`src/rtl/waxi_loader.sv`:
```
// waxi_loader: AXI4 write-only master for single-beat word writes.
//
// Takes a valid/ready stream of (address, data, strobe) requests. Requests go
// through a small FIFO and are issued as strictly serialized AW -> W -> B
// transactions, with only one transaction outstanding at a time.
//
// Ports:
//   axi_clk_i, rst_i        - clock; asynchronous active-high reset
//   req_*                   - request stream (valid/ready, addr, data, strb)
//   m_axi_aw*/w*/b*         - AXI4 write address, write data and response channels
//   busy_o                  - FIFO non-empty or a transaction in progress
//   done_cnt_o              - completed transactions (wrapping)
//   err_o, timeout_o        - sticky error / timeout flags, cleared by err_clr_i
//
// Optional feature: define AXI_WR_TIMEOUT_EN to enable a per-phase watchdog of
// TimeoutCycles cycles. Without it the FSM waits indefinitely and timeout_o is 0.

module waxi_loader #(
    parameter int unsigned ByteLength    = 8,
    parameter int unsigned AddrWidth     = 32,
    parameter int unsigned DataWidth     = 32,
    parameter int unsigned IdWidth       = 8,
    parameter int unsigned TxnId         = 0,
    parameter int unsigned FifoDepth     = 4,
    parameter int unsigned TimeoutCycles = 1024
) (
    input  logic                            axi_clk_i,
    input  logic                            rst_i,
    input  logic                            req_valid_i,
    output logic                            req_ready_o,
    input  logic [AddrWidth-1:0]            req_addr_i,
    input  logic [DataWidth-1:0]            req_data_i,
    input  logic [DataWidth/ByteLength-1:0] req_strb_i,
    output logic [IdWidth-1:0]              m_axi_awid_o,
    output logic [AddrWidth-1:0]            m_axi_awaddr_o,
    output logic [7:0]                      m_axi_awlen_o,
    output logic [2:0]                      m_axi_awsize_o,
    output logic [1:0]                      m_axi_awburst_o,
    output logic [1:0]                      m_axi_awlock_o,
    output logic [3:0]                      m_axi_awcache_o,
    output logic [2:0]                      m_axi_awprot_o,
    output logic                            m_axi_awvalid_o,
    input  logic                            m_axi_awready_i,
    output logic [DataWidth-1:0]            m_axi_wdata_o,
    output logic [DataWidth/ByteLength-1:0] m_axi_wstrb_o,
    output logic                            m_axi_wlast_o,
    output logic                            m_axi_wvalid_o,
    input  logic                            m_axi_wready_i,
    input  logic [IdWidth-1:0]              m_axi_bid_i,
    input  logic [1:0]                      m_axi_bresp_i,
    input  logic                            m_axi_bvalid_i,
    output logic                            m_axi_bready_o,
    output logic                            busy_o,
    output logic [31:0]                     done_cnt_o,
    output logic                            err_o,
    output logic                            timeout_o,
    input  logic                            err_clr_i
);
    localparam int unsigned StrbWidth = DataWidth / ByteLength;
    localparam int unsigned PtrWidth  = $clog2(FifoDepth);
    localparam int unsigned EntWidth  = AddrWidth + DataWidth + StrbWidth;

    typedef enum logic [1:0] {StIdle, StAddr, StData, StResp} state_e;

    state_e                 state_q, state_d;
    logic [EntWidth-1:0]    fifo_mem_q [FifoDepth];
    logic [PtrWidth-1:0]    wr_ptr_q, wr_ptr_d, rd_ptr_q, rd_ptr_d;
    logic [PtrWidth:0]      count_q, count_d;
    logic                   push, pop, fifo_full, fifo_empty;
    logic [AddrWidth-1:0]   head_addr, awaddr_q, awaddr_d;
    logic [DataWidth-1:0]   head_data, wdata_q, wdata_d;
    logic [StrbWidth-1:0]   head_strb, wstrb_q, wstrb_d;
    logic                   awvalid_q, awvalid_d, wvalid_q, wvalid_d, bready_q, bready_d;
    logic [31:0]            done_cnt_q, done_cnt_d;
    logic                   err_q, err_d;
    logic                   bus_err, tmo_hit;

`ifdef AXI_WR_TIMEOUT_EN
    localparam logic [31:0] TmoLast = 32'(TimeoutCycles - 1);
    logic [31:0] tmo_q, tmo_d;
    logic        timeout_q, timeout_d;
`else
    logic unused_tmo;
    assign unused_tmo = ^32'(TimeoutCycles);
`endif

    // Request FIFO
    assign fifo_full   = (count_q == (PtrWidth+1)'(FifoDepth));
    assign fifo_empty  = (count_q == '0);
    // Held low during reset so no request is accepted while the block is cleared.
    assign req_ready_o = !fifo_full && !rst_i;
    assign push        = req_valid_i && req_ready_o;
    assign {head_addr, head_data, head_strb} = fifo_mem_q[rd_ptr_q];

    always_comb begin
        wr_ptr_d = wr_ptr_q;
        rd_ptr_d = rd_ptr_q;
        count_d  = count_q;
        if (push) wr_ptr_d = wr_ptr_q + PtrWidth'(1);
        if (pop)  rd_ptr_d = rd_ptr_q + PtrWidth'(1);
        if (push && !pop)      count_d = count_q + (PtrWidth+1)'(1);
        else if (!push && pop) count_d = count_q - (PtrWidth+1)'(1);
    end

    always_ff @(posedge axi_clk_i) begin
        if (push) fifo_mem_q[wr_ptr_q] <= {req_addr_i, req_data_i, req_strb_i};
    end

    // Transaction FSM
    always_comb begin
        state_d    = state_q;
        awvalid_d  = awvalid_q;
        wvalid_d   = wvalid_q;
        bready_d   = bready_q;
        awaddr_d   = awaddr_q;
        wdata_d    = wdata_q;
        wstrb_d    = wstrb_q;
        done_cnt_d = done_cnt_q;
        pop        = 1'b0;
        bus_err    = 1'b0;
        tmo_hit    = 1'b0;
        unique case (state_q)
            StIdle: begin
                if (!fifo_empty) begin
                    pop       = 1'b1;
                    awaddr_d  = head_addr;
                    wdata_d   = head_data;
                    wstrb_d   = head_strb;
                    awvalid_d = 1'b1;
                    state_d   = StAddr;
                end
            end
            StAddr: begin
                if (awvalid_q && m_axi_awready_i) begin
                    awvalid_d = 1'b0;
                    wvalid_d  = 1'b1;
                    state_d   = StData;
                end
            end
            StData: begin
                if (wvalid_q && m_axi_wready_i) begin
                    wvalid_d = 1'b0;
                    bready_d = 1'b1;
                    state_d  = StResp;
                end
            end
            StResp: begin
                if (bready_q && m_axi_bvalid_i) begin
                    bready_d   = 1'b0;
                    done_cnt_d = done_cnt_q + 32'd1;
                    bus_err    = (m_axi_bresp_i != 2'b00) || (m_axi_bid_i != IdWidth'(TxnId));
                    state_d    = StIdle;
                end
            end
            default: state_d = StIdle;
        endcase

`ifdef AXI_WR_TIMEOUT_EN
        // Counter restarts on every state entry; a phase that stalls for the
        // full limit is abandoned without counting it.
        tmo_d = '0;
        if (state_q != StIdle && state_d == state_q) begin
            if (tmo_q == TmoLast) begin
                awvalid_d = 1'b0;
                wvalid_d  = 1'b0;
                bready_d  = 1'b0;
                tmo_hit   = 1'b1;
                state_d   = StIdle;
            end else begin
                tmo_d = tmo_q + 32'd1;
            end
        end
        timeout_d = timeout_q;
        if (err_clr_i) timeout_d = 1'b0;
        if (tmo_hit)   timeout_d = 1'b1;
`endif

        // A new error wins over a simultaneous clear.
        err_d = err_q;
        if (err_clr_i)          err_d = 1'b0;
        if (bus_err || tmo_hit) err_d = 1'b1;
    end

    always_ff @(posedge axi_clk_i or posedge rst_i) begin
        if (rst_i) begin
            state_q    <= StIdle;
            wr_ptr_q   <= '0;
            rd_ptr_q   <= '0;
            count_q    <= '0;
            awvalid_q  <= 1'b0;
            wvalid_q   <= 1'b0;
            bready_q   <= 1'b0;
            awaddr_q   <= '0;
            wdata_q    <= '0;
            wstrb_q    <= '0;
            done_cnt_q <= '0;
            err_q      <= 1'b0;
`ifdef AXI_WR_TIMEOUT_EN
            tmo_q      <= '0;
            timeout_q  <= 1'b0;
`endif
        end else begin
            state_q    <= state_d;
            wr_ptr_q   <= wr_ptr_d;
            rd_ptr_q   <= rd_ptr_d;
            count_q    <= count_d;
            awvalid_q  <= awvalid_d;
            wvalid_q   <= wvalid_d;
            bready_q   <= bready_d;
            awaddr_q   <= awaddr_d;
            wdata_q    <= wdata_d;
            wstrb_q    <= wstrb_d;
            done_cnt_q <= done_cnt_d;
            err_q      <= err_d;
`ifdef AXI_WR_TIMEOUT_EN
            tmo_q      <= tmo_d;
            timeout_q  <= timeout_d;
`endif
        end
    end

`ifdef AXI_WR_TIMEOUT_EN
    assign timeout_o = timeout_q;
`else
    assign timeout_o = 1'b0;
`endif

    assign m_axi_awid_o    = IdWidth'(TxnId);
    assign m_axi_awaddr_o  = awaddr_q;
    assign m_axi_awlen_o   = 8'd0;
    assign m_axi_awsize_o  = 3'($clog2(StrbWidth));
    assign m_axi_awburst_o = 2'b01;
    assign m_axi_awlock_o  = 2'b00;
    assign m_axi_awcache_o = 4'b0000;
    assign m_axi_awprot_o  = 3'b000;
    assign m_axi_awvalid_o = awvalid_q;
    assign m_axi_wdata_o   = wdata_q;
    assign m_axi_wstrb_o   = wstrb_q;
    assign m_axi_wlast_o   = 1'b1;
    assign m_axi_wvalid_o  = wvalid_q;
    assign m_axi_bready_o  = bready_q;
    assign busy_o          = !fifo_empty || (state_q != StIdle);
    assign done_cnt_o      = done_cnt_q;
    assign err_o           = err_q;

endmodule

```
`config.mk`:
```
export PLATFORM = asap7
export DESIGN_NAME = waxi_loader
export DESIGN_NICKNAME = d
export VERILOG_FILES = /design/src/rtl/waxi_loader.sv
export SDC_FILE = /design/constraint.sdc
export NUM_CORES = 1
export LEC_CHECK = 0
export ABC_CLOCK_PERIOD_IN_PS = 1590
export BUFFER_PORTS_ARGS = -buffer_cell BUFx2_ASAP7_75t_R
export CORE_ASPECT_RATIO = 0.7
export CORE_UTILIZATION = 45
export CORNER = WC
export DETAILED_ROUTE_END_ITERATION = 10
export PLACE_DENSITY = 0.7
export SLEW_MARGIN = 40
export SYNTH_ARGS = -nofsm -noshare
export SYNTH_HDL_FRONTEND = slang
export SYNTH_SLANG_ARGS = --single-unit
```
`constraint.sdc`:
```
# times in ps, capacitances in fF
create_clock -name axi_clk_i -period 1590 [get_ports axi_clk_i]
set_input_delay 238.5 -clock axi_clk_i [delete_from_list [all_inputs] [get_ports axi_clk_i]]
set_output_delay 238.5 -clock axi_clk_i [all_outputs]
set_load 2 [all_outputs]
```
# Yosys cells after proc, flatten, opt, wreduce, memory -nomap -nowiden
# Memory sizes are Yosys's and may differ from the RTL's. A register that Yosys moved wholly into a read port is not among the register bits.
# Index checks and enable logic that the tools add are counted.
dict set report classes {
  n_addsub 5
  n_eq_ne 8
  muxes 24
  n_bitwise 1
  n_reduce_logical 30
}
# cell n
set op_table {}
lappend op_table {{adder 32 x 1 -> 32 bit (second input constant)} 1}
lappend op_table {{2-to-1 mux 1 bit} 14}
lappend op_table {{nonzero test 2 bit} 7}
lappend op_table {{AND reduction 3 bit} 3}
lappend op_table {{2-to-1 mux 2 bit} 4}
lappend op_table {{!= test 2 bit (second input constant)} 4}
lappend op_table {{one-hot mux 2 bit (4 select lines)} 1}
lappend op_table {{nonzero test 8 bit} 1}
lappend op_table {{logical AND 1 bit} 7}
lappend op_table {{2-to-1 mux 3 bit} 2}
lappend op_table {{one-hot mux 1 bit (2 select lines)} 3}
lappend op_table {{zero test 1 bit} 5}
lappend op_table {{adder 2 x 1 -> 2 bit (second input constant)} 2}
lappend op_table {{== test 2 bit (second input constant)} 2}
lappend op_table {{AND reduction 2 bit} 2}
lappend op_table {{AND reduction 4 bit} 1}
lappend op_table {{adder 3 x 1 -> 3 bit (second input constant)} 1}
lappend op_table {{== test 3 bit (second input constant)} 1}
lappend op_table {{zero test 3 bit} 1}
lappend op_table {{subtractor 3 x 1 -> 3 bit (second input constant)} 1}
lappend op_table {{== test 2 x 1 -> 1 bit (second input constant)} 1}
lappend op_table {{zero test 2 bit} 1}
lappend op_table {{logical OR 1 bit} 2}
lappend op_table {{NOT 1 bit} 1}
dict set report totals {
  ff_bits 45
  mem_bits_rw 272
  out_inout_bits 138
  wordCells 78
  memories 1
}
# name words word_bits rd rd_ports_with_merged_regs wr line
set memory_table {}
lappend memory_table {fifo_mem_q 4 68 1 1 1 66} ;# logic [EntWidth-1:0] fifo_mem_q [FifoDepth];

# Logic depth before layout (Yosys ltp)
# Gate-level depths: netlist (run 1).
dict set report logic_depth {
  ltp_word 8
  mapped_depth 7
  mapped_depth_nobuf 4
}

# Worst setup path before layout (run 1)
# No wires, ideal clock.
dict set report synth_path {
  kind {input -> output}
  startpoint {input port rst_i}
  endpoint {output port req_ready_o}
  t_arrival_ps 607.1
  path_slack_ps 744.4
  stages 2
  cell_sequence {INVx2 OA21x2}
}
dict set report synth_via {
  elab_chain_len 2
}
# element line
set synth_lines {}
lappend synth_lines {{start, declared} 28} ;# input logic rst_i,
lappend synth_lines {{zero test 1 bit (no source line)} n/a}
lappend synth_lines {{logical AND 1 bit} 91} ;# assign req_ready_o = !fifo_full && !rst_i;
lappend synth_lines {{end, declared} 30} ;# output logic req_ready_o,
# Every way passes these cells.

# Worst setup path in the final report (run 1)
dict set report layout_path {
  startpoint {input port rst_i}
  endpoint {memory fifo_mem_q[0][65] (netlist name)}
}
dict set report layout_via {
  elab_chain_len 5
}
# element line
set layout_lines {}
lappend layout_lines {{zero test 1 bit (no source line)} n/a}
lappend layout_lines {{logical AND 1 bit} 91}
lappend layout_lines {{logical AND 1 bit} 92} ;# assign push = req_valid_i && req_ready_o;
lappend layout_lines {{2-to-1 mux 1 bit} 106} ;# if (push) fifo_mem_q[wr_ptr_q] <= {req_addr_i, req_data_i, req_strb_i};
lappend layout_lines {{2-to-1 mux 1 bit (implied by the code)} 106}
lappend layout_lines {{end, declared} 66}
# Every way passes these cells.

==> impl_metrics.tcl, run 1 <==
set metrics [dict create \
    ys_seq_elements 385 \
    rr_startpoint "count_q[0]" \
    syn_area_um2 261.5 \
    syn2layout_area_growth_pct 14.34 \
    cts_made_buffers 21 \
    grt_pass1_wl_um 8848 \
    grt_pass1_vias 16120 \
    min_to "err_o" \
    row_count 74 \
    synth.top_cell.area_share_pct 30.33 \
    drive_above_1_share_pct 23.37 \
    final.setup.tns_ps 0 \
    die_h_um 22.17 \
    totalWireLength_um 5831 \
    yosysUniqueCellTypes 34 \
    crit_type "primary input to flop" \
    grt.total_usage_pct 10.04 \
    irDropWorstVdd_uv 1917 \
    vias 18230 \
    cts_tree "done" \
    tightestPinTransition_ps 186.2 \
    reg2reg_slack_ps 899 \
    rsz0062_at_grt "no" \
    p_per_area_nw_per_um2 4000 \
    hold_viol 0 \
    antenna_left 0 \
    synthCells 1925 \
    maxCapViolations 0 \
    drcViolationCount 0 \
    clk_latency_ps 135 \
    required_ps 1695 \
    cts_setup_buffers 0 \
    finalClockSkew_ps 13.23 \
    async_reset_ff_share_pct 29.35 \
    final_util_pct 52.00 \
    vias_per_cell 7.658 \
    ys_seq_area_share_pct 46.71 \
    period_needed_ps 695.5 \
    dieArea_um2 683.1 \
    dp_hpwl_um 3767 \
    cts_buffer_depth 3 \
    fin_nets 2265 \
    core_area_um2 575.1 \
    drt-wirelength-per-cell_um 2.449 \
    clkTransAtPathRegs_ps 24 \
    ys.flop_type "DFFHQNx1" \
    min_path_cells 1 \
    status "complete, no violations" \
    diodes 0 \
    total_power_mw 1.196 \
    port_buffers 190 \
    arrival_ps 801 \
    ioPinCount 223 \
    drv_slew 0 \
    power.leakage_nw 3196 \
    synth.area.top_cells "DFFHQNx1 30%, DFFASRHQNx1 16%, AOI21x1 12%, AO21x1 9.3%, OA21x2 5.1%" \
    synth_most_common_cell "AO21x1" \
    cp-start-kind "primary input" \
    max_freq_mhz 1438 \
    setup_viol 0 \
    synth_common_cells "278 x AO21x1, 272 x AOI21x1, 272 x DFFHQNx1" \
    holdCritStartpoint "err_o" \
    initial_core_util_pct 45.48 \
    holdCritPathClass "flop to flop" \
    grt_max_degree 70 \
    grt-ovfl-total 0 \
    drtIter0Drc 558 \
    dp_cells 2313 \
    design_area_um2 299.0 \
    ctsHoldBuffers 0 \
    place_area_um2 281.6 \
    yosys.area.top_type "DFFHQNx1" \
    globalplace.congestion 0.5501 \
    yosysWarnings 1 \
    avgSynthCellArea_um2 0.1359 \
    clockRootBuffer "BUFx8" \
    die_w_um 30.81 \
    fin_crit_sh_pct 43.74 \
    endpoint_kind "flop" \
    crit_fanout 26 \
    clkSinkCount 385 \
    postCtsResizedCells 0 \
    cts.htree.levels 1 \
    dr.pass1.iters 5 \
    r2r-end "fifo_mem_q[2][63]" \
    rr_worst_depth 10 \
    final_cell_count_no_fill 2381 \
    slew-limit-headroom_pct 41.82 \
]
==> routing by layer <==
metal	part of all wire, %	wire length [um]	global-route usage (%)	vias up
M1	-	-	-	6782
M2	40	2320	24.62	10140
M3	46	2684	19.65	1124
M4	10	603	2.567	187
M5	3.8	222	2.266	2
M6	0	0	0	0
M7	0	0	0	-
==> layout make-up <==
class	instances	area [um2]
Clock buffer	31	8.515
Clock inverter	7	0.8748
Fill cell	2841	276.0
Inverter	252	11.11
Multi-Input combinational cell	1102	114.4
Sequential cell	385	122.2
Tap cell	186	5.424
Tie cell	145	6.342
Timing Repair Buffer	273	30.27
==> worst max path at each step <==
stage | end | slack [ps] | depth (start not counted) | from
3_3_place_gp | fifo_mem_q[2][14] | 689 | 7 | rst_i
6_report | fifo_mem_q[0][65] | 894 | 11 | rst_i
5_1_grt | fifo_mem_q[0][5] | 882 | 10 | count_q[0]
3_5_place_dp | fifo_mem_q[2][65] | 735 | 7 | rst_i
2_1_floorplan | req_ready_o | 744 | 2 | rst_i
4_1_cts | fifo_mem_q[2][65] | 869 | 7 | rst_i
==> state kept, by name, indices dropped and copies added, names as in the netlist <==
register	count
fifo_mem_q	272
done_cnt_o	32
m_axi_awaddr_o	32
m_axi_wdata_o	32
m_axi_wstrb_o	4
count_q	3
rd_ptr_q	2
state_q	2
wr_ptr_q	2
err_o	1
m_axi_awvalid_o	1
m_axi_bready_o	1
m_axi_wvalid_o	1
==> per-stage QoR <==
step           setup WS, ps  hold slack, ps
4_1_cts               868.7           83.93
3_5_place_dp          735.1           84.23
6_report              894.5           83.86
5_1_grt               882.2           87.43
3_3_place_gp          689.3           81.35
2_1_floorplan         744.4           78.81
==> cell usage in the layout, fill, tap and decap left out, types with 4 or more instances in the layout <==
cell,netlist,routed
XNOR2x1,11,11
XNOR2x2,23,23
AOI21x1,272,272
OR4x1,23,23
NAND2x1,140,140
OA211x2,17,17
BUFx24,0,5
AND3x1,68,68
BUFx4f,0,4
OR3x1,21,21
BUFx16f,0,40
OR2x2,10,10
BUFx8,0,8
OR5x1,7,7
TIEHIx1,1,116
BUFx10,0,6
DFFHQNx1,272,272
NOR3x1,4,4
INVx1,251,250
AND2x2,15,15
BUFx3,11,14
BUFx6f,2,20
AO21x1,278,278
BUFx12f,1,5
AND4x1,5,5
AO221x1,60,60
BUFx2,170,195
TIELOx1,1,29
NOR2x1,6,6
OA21x2,131,131
DFFASRHQNx1,113,113
==> where the power goes <==
part / total, mW / internal (mW) / leakage [nW] / switching [mW]
Clock: 0.171 / 0.0905 / 194 / 0.0798
Sequential: 0.496 / 0.416 / 1110 / 0.0785
Combinational: 0.530 / 0.274 / 1890 / 0.254
==> worst max-delay path, stage by stage <==
cell and delay (ps):
BUFx2 32, INVx5 26, OA211x2 111, BUFx6f 65
BUFx16f 46, BUFx16f 45, BUFx4 67, BUFx12f 42
BUFx12f 37, AOI21x1 20, AO21x1 27
==> logic make-up (layout without fill, tap and decap cells) <==
logic type / count (synthesis) / count (layout) / synth area share [%]
simple gates: 302 / 302 / 10.50
xor+xnor: 36 / 36 / 2.269
other cells: 2 / 145 / 0.03345
compound gates: 764 / 764 / 30.96
buf+inv: 436 / 563 / 9.538
flops: 385 / 385 / 46.71
Power figures use the tool's default switching activity.
==> run 2: changes to the inputs <==
--- a/config.mk
+++ b/config.mk
@@ -5,7 +5,7 @@
 export SDC_FILE = /design/constraint.sdc
 export NUM_CORES = 1
 export LEC_CHECK = 0
-export ABC_CLOCK_PERIOD_IN_PS = 1590
+export ABC_CLOCK_PERIOD_IN_PS = 680
 export BUFFER_PORTS_ARGS = -buffer_cell BUFx2_ASAP7_75t_R
 export CORE_ASPECT_RATIO = 0.7
 export CORE_UTILIZATION = 45
==> constraint.sdc (replaced) <==
# times in ps, capacitances in fF
create_clock -name axi_clk_i -period 680 [get_ports axi_clk_i]
set_input_delay 102 -clock axi_clk_i [delete_from_list [all_inputs] [get_ports axi_clk_i]]
set_output_delay 102 -clock axi_clk_i [all_outputs]
set_load 2 [all_outputs]
==> run 2 against run 1 <==
Compared with the run above: die area did not move; routed wire length fell by 1.6%; critical path type is now flop to flop; via count fell by 1.2%; design area fell by 1.5%; critical endpoint is now m_axi_wdata_o[18]; clock power rose by 140%; clock-buffer cell count rose by 1; hold slack got worse by 78 ps; total power rose by 130%; sequential share of layout area rose by 0.62 points; largest power group unchanged.
==> impl_metrics.tcl, run 2 (synthesis gave the netlist of run 1 again) <==
set metrics [dict create \
    cp.buffers_inverters 1 \
    die_w_um 30.81 \
    holdCritPathClass "primary input to flop" \
    diodes 0 \
    rsz0062_at_grt "no" \
    crit_fanout 22 \
    drcViolationCount 0 \
    final.setup.tns_ps 0 \
    dp_hpwl_um 3759 \
    clkSinkCount 385 \
    largest_reg_flops 272 \
    maxCapViolations 0 \
    setup_viol 0 \
    pre_cts_slack_ps 139.6 \
    cp-start-kind "flop" \
    dr.pass1.iters 4 \
    drv_slew 0 \
    core_area_um2 575.1 \
    reg2reg_slack_ps 136 \
    endpoint_kind "flop" \
    vias 18020 \
    drtIter0Drc 515 \
    die_h_um 22.17 \
    slew-limit-headroom_pct 37.73 \
    fin_crit_sh_pct 80.03 \
    cts_setup_buffers 0 \
    most-common-layout-cells "278 x AO21x1, 272 x AOI21x1, 272 x DFFHQNx1" \
    required_ps 776 \
    ioPinCount 223 \
    tightestPinTransition_ps 199.2 \
    antenna_left 0 \
    cp_slowest_cell "DFFASRHQNx1" \
    final_common_cell "AO21x1" \
    grt_pass1_vias 15930 \
    period_needed_ps 544.2 \
    cp_cell_sequence "NAND3x1, AND2x2, BUFx2, AND3x1, AO221x1" \
    grt_pass1_wl_um 8694 \
    arrival_ps 640 \
    fin_nets 2257 \
    finalClockSkew_ps 14.32 \
    clockRootBuffer "BUFx8" \
    cts.htree.levels 1 \
    grt_max_degree 69 \
    layout_setup_ws_ps 135.8 \
    postCtsResizedCells 0 \
    top_register "fifo_mem_q" \
    grt.total_usage_pct 9.864 \
    drt-wirelength-per-cell_um 2.417 \
    syn2layout_area_growth_pct 12.63 \
    cts_made_buffers 21 \
    status "complete, no violations" \
    cts_buffer_depth 3 \
    irDropWorstVdd_uv 3768 \
    vias_per_cell 7.593 \
    row_count 74 \
    clk_latency_ps 132 \
    crit_type "flop to flop" \
    clkTransAtPathRegs_ps 26 \
    initial_core_util_pct 45.48 \
    totalWireLength_um 5736 \
    slowest_delay_ps 126 \
    port_buffers 190 \
    final_util_pct 51.22 \
    cp_top_family "simple AND/OR/NAND/NOR gates" \
    drive_above_1_share_pct 23.09 \
    ctsHoldBuffers 3 \
    hold_viol 0 \
    max_freq_mhz 1837 \
    grt-ovfl-total 0 \
    dieArea_um2 683.1 \
    p_per_area_nw_per_um2 9374 \
    power.leakage_nw 3023 \
    globalplace.congestion 0.5379 \
    cts_tree "done" \
]
==> run 2: cell count changes in the layout (fill, tap and decap cells not counted), moves of 2 or more <==
cell,delta
INVx3,+2
BUFx24,-2
BUFx2,+13
BUFx3,-2
BUFx12,+5
BUFx4,-3
BUFx12f,-5
BUFx6f,-12
BUFx16f,-8
BUFx5,+9
==> run 2: per-layer routing <==
metal	wire [um]	vias up	global-route usage (%)
M2	2301	9977	24.75
M7	0	-	0
M6	0	0	0
M1	-	6766	-
M4	593	190	2.300
M5	221	0	2.188
M3	2619	1085	19.02
==> run 2: cell type report <==
cell class	instances	area, um2
Fill cell	2844	280.5
Sequential cell	385	122.2
Multi-Input combinational cell	1102	114.4
Timing Repair Buffer	265	25.69
Inverter	252	11.11
Clock buffer	32	8.952
Tie cell	145	6.342
Tap cell	186	5.424
Clock inverter	6	0.5540
==> run 2: report_power, final <==
group	internal, mW	switching, mW
Combinational	0.610	0.582
Sequential	0.974	0.186
Clock	0.222	0.184
==> run 2: final timing paths <==
path,from,endpoint,cells after the start
max,count_q[0],m_axi_wdata_o[18],5
min,req_addr_i[30],fifo_mem_q[2][66],2
max reg2reg,count_q[0],m_axi_wdata_o[18],5
min reg2reg,err_o,err_o,1
max in group asynchronous,rst_i,m_axi_wdata_o[13],6
min in group asynchronous,rst_i,m_axi_awaddr_o[1],3
==> run 2: worst reg2reg max path, delay by kind of cell, from the launching register on <==
| family | cells | stage delay [ps] |
|---|---|---|
| simple gates | 3 | 247 |
| flops | 1 | 126 |
| compound gates | 1 | 31 |
| buf+inv | 1 | 106 |
==> run 2: through the flow <==
stage / total power [mW] / cells / hold WS (ps) / area [um2]
after floorplan: 2.147 / 2068 / 78.81 / 267.8
after global placement: 2.298 / 2298 / 81.52 / 277.2
after detailed placement: 2.329 / 2310 / 83.81 / 280.3
after CTS: 2.723 / 2351 / 0.9128 / 290.0
after global routing: 2.863 / 2373 / 0.05287 / 294.6
final: 2.761 / 2373 / 6.343 / 294.6
==> run 3: changes to the inputs <==
--- a/config.mk
+++ b/config.mk
@@ -5,13 +5,13 @@
 export SDC_FILE = /design/constraint.sdc
 export NUM_CORES = 1
 export LEC_CHECK = 0
-export ABC_CLOCK_PERIOD_IN_PS = 680
+export ABC_CLOCK_PERIOD_IN_PS = 500
 export BUFFER_PORTS_ARGS = -buffer_cell BUFx2_ASAP7_75t_R
 export CORE_ASPECT_RATIO = 0.7
 export CORE_UTILIZATION = 45
 export CORNER = WC
 export DETAILED_ROUTE_END_ITERATION = 10
-export PLACE_DENSITY = 0.7
+export PLACE_DENSITY = 0.72
 export SLEW_MARGIN = 40
 export SYNTH_ARGS = -nofsm -noshare
 export SYNTH_HDL_FRONTEND = slang
==> constraint.sdc (replaced) <==
# times in ps, capacitances in fF
create_clock -name axi_clk_i -period 500 [get_ports axi_clk_i]
set_input_delay 75 -clock axi_clk_i [delete_from_list [all_inputs] [get_ports axi_clk_i]]
set_output_delay 75 -clock axi_clk_i [all_outputs]
set_load 2 [all_outputs]
==> run 3 against run 2 <==
Compared with the run above: non-clock buffer count is 92 higher; first-iteration DRC count shrank 9.7%; critical path depth fell by 1; hold slack got worse by 2.2 ps; clock skew grew 2.8 ps; global-route usage is 0.35 points higher; total power increased by 35%; clock power rose by 34%; sequential power is 35% higher; flip-flop and latch count did not move; via count grew 3.7%; combinational power up 35%; highest routed layer unchanged.
==> impl_metrics.tcl, run 3 (synthesis gave the netlist of run 1 again) <==
set metrics [dict create \
    dieArea_um2 683.1 \
    cts_tree "done" \
    grt_max_degree 69 \
    slew-limit-headroom_pct 42.67 \
    core_area_um2 575.1 \
    irDropWorstVdd_uv 5256 \
    final_cell_count_no_fill 2467 \
    vias_per_cell 7.575 \
    reg2reg_slack_ps 30 \
    drt-wirelength-per-cell_um 2.390 \
    total_power_mw 3.734 \
    required_ps 425 \
    regArea_um2 122.2 \
    power.leakage_nw 3007 \
    vias 18690 \
    dp_hpwl_um 3778 \
    drtIter0Drc 465 \
    p_per_area_nw_per_um2 12510 \
    clockRootBuffer "BUFx8" \
    holdCritStartpoint "req_addr_i[21]" \
    syn2layout_area_growth_pct 14.09 \
    fin_nets 2350 \
    rr_startpoint "count_q[0]" \
    min_path_cells 3 \
    clkSinkCount 385 \
    status "complete, no violations" \
    r2r-end "fifo_mem_q[3][20]" \
    die_w_um 30.81 \
    tightestPinTransition_ps 183.5 \
    dp_cells 2327 \
    largest_reg_flops 272 \
    setup_viol 0 \
    final_common_cell "BUFx2" \
    holdCritPathClass "primary input to flop" \
    max_freq_mhz 2125 \
    cp_cell_sequence "AND3x1, AND2x2, INVx1, BUFx2" \
    cp-start-kind "flop" \
    totalWireLength_um 5897 \
    fin_crit_sh_pct 94.12 \
    ioPinCount 223 \
    wl_m3_um 2822 \
    min_to "fifo_mem_q[2][57]" \
    globalplace.congestion 0.5581 \
    initial_core_util_pct 45.48 \
    drcViolationCount 0 \
    antenna_left 0 \
    cp_slowest_cell "DFFASRHQNx1" \
    crit_type "flop to output pin" \
    hold_viol 0 \
    drv_slew 0 \
    multi_input_area_um2 114.4 \
    clkTransAtPathRegs_ps 27 \
    diodes 0 \
    cts_made_buffers 22 \
    die_h_um 22.17 \
    grt.total_usage_pct 10.21 \
    row_count 74 \
    grt_pass1_wl_um 9011 \
    dr.pass1.iters 4 \
    drive_above_1_share_pct 26.26 \
    slowest_delay_ps 120 \
    final.setup.tns_ps 0 \
    period_needed_ps 470.6 \
    endpoint_kind "output pin" \
    port_buffers 190 \
    top_register "fifo_mem_q" \
    grt_pass1_vias 16950 \
    wl_m2_um 2279 \
    cts_buffer_depth 3 \
    maxCapViolations 0 \
    arrival_ps 396 \
    rr_worst_depth 6 \
    most-common-layout-cells "308 x BUFx2, 278 x AO21x1, 272 x AOI21x1, 272 x DFFHQNx1, 250 x INVx1" \
    clk_latency_ps 137 \
    grt-ovfl-total 0 \
    crit_fanout 6 \
    m4_length_um 591 \
    finalClockSkew_ps 17.12 \
    rsz0062_at_grt "no" \
    cts.htree.levels 1 \
    n_fill_cell 2790 \
]
run 3: changes by cell type in the layout (fill, tap and decap cells not counted), moves of 2 or more:
cell / previous run / this run
BUFx4f: 3 / 1
BUFx12: 7 / 2
BUFx10: 5 / 10
BUFx24: 3 / 1
BUFx2: 208 / 308
BUFx16f: 32 / 21
BUFx8: 8 / 5
BUFx6f: 8 / 12
INVx5: 1 / 3
BUFx3: 12 / 8
BUFx5: 11 / 18
run 3: cell type report:
cell class,instances,area share [%]
clock buffers,30,2.844
clock inverters,10,0.3665
inverters,252,3.718
multi-input cells,1102,38.32
flip-flops and latches,385,40.94
well taps,186,1.818
tie cells,145,2.125
repair buffers,357,9.870
run 3: metrics by stage:
step / cell area (um2) / util [%] / hold WS, ps / setup slack [ps]
floorplan: 267.8 / - / 64.64 / 18.20
global placement: 279.2 / 48.55 / 81.41 / 55.09
detailed placement: 281.1 / 48.88 / 83.28 / 46.79
CTS: 296.6 / 51.58 / 0.03259 / 5.328
global route: 298.4 / 51.89 / 0.1747 / 11.16
finish: 298.4 / 51.89 / 4.165 / 29.40
run 3: power breakdown:
group | internal [mW] | switching (mW)
combinational | 0.806 | 0.806
clock | 0.289 | 0.257
sequential | 1.32 | 0.248
total | 2.42 | 1.31
run 3: routing by layer:
metal,vias up,track usage [%],part of all wire (%)
M7,-,0,0
M6,0,0,0
M5,0,2.021,3.4
M4,215,2.105,10
M3,1173,20.85,48
M2,10350,24.72,39
M1,6952,-,-
run 3: critical path: cells and delay by family, from the launching register on:
kind | cells | cell delay (ps)
buffers and inverters | 2 | 51
flip-flops | 1 | 120
AND/OR/NAND/NOR | 2 | 91
run 3: worst max-delay path by stage:
stage                          start                 to  slack (ps)  cells after the start
final                     count_q[0]             busy_o          29                      4
after global routing      count_q[0]  fifo_mem_q[3][20]          11                      6
after CTS                 state_q[1]             busy_o           5                      4
after detailed placement  count_q[0]  fifo_mem_q[2][38]          47                      6
after global placement    count_q[0]  fifo_mem_q[3][16]          55                      6
after floorplan                rst_i  fifo_mem_q[0][47]          18                      7
run 3: repair_timing:
item,in CTS,in global routing
setup endpoints to repair,0,1
endpoints found under the hold margin,299,20
hold buffers,82,12
setup buffers,0,2
gates resized for setup,0,0
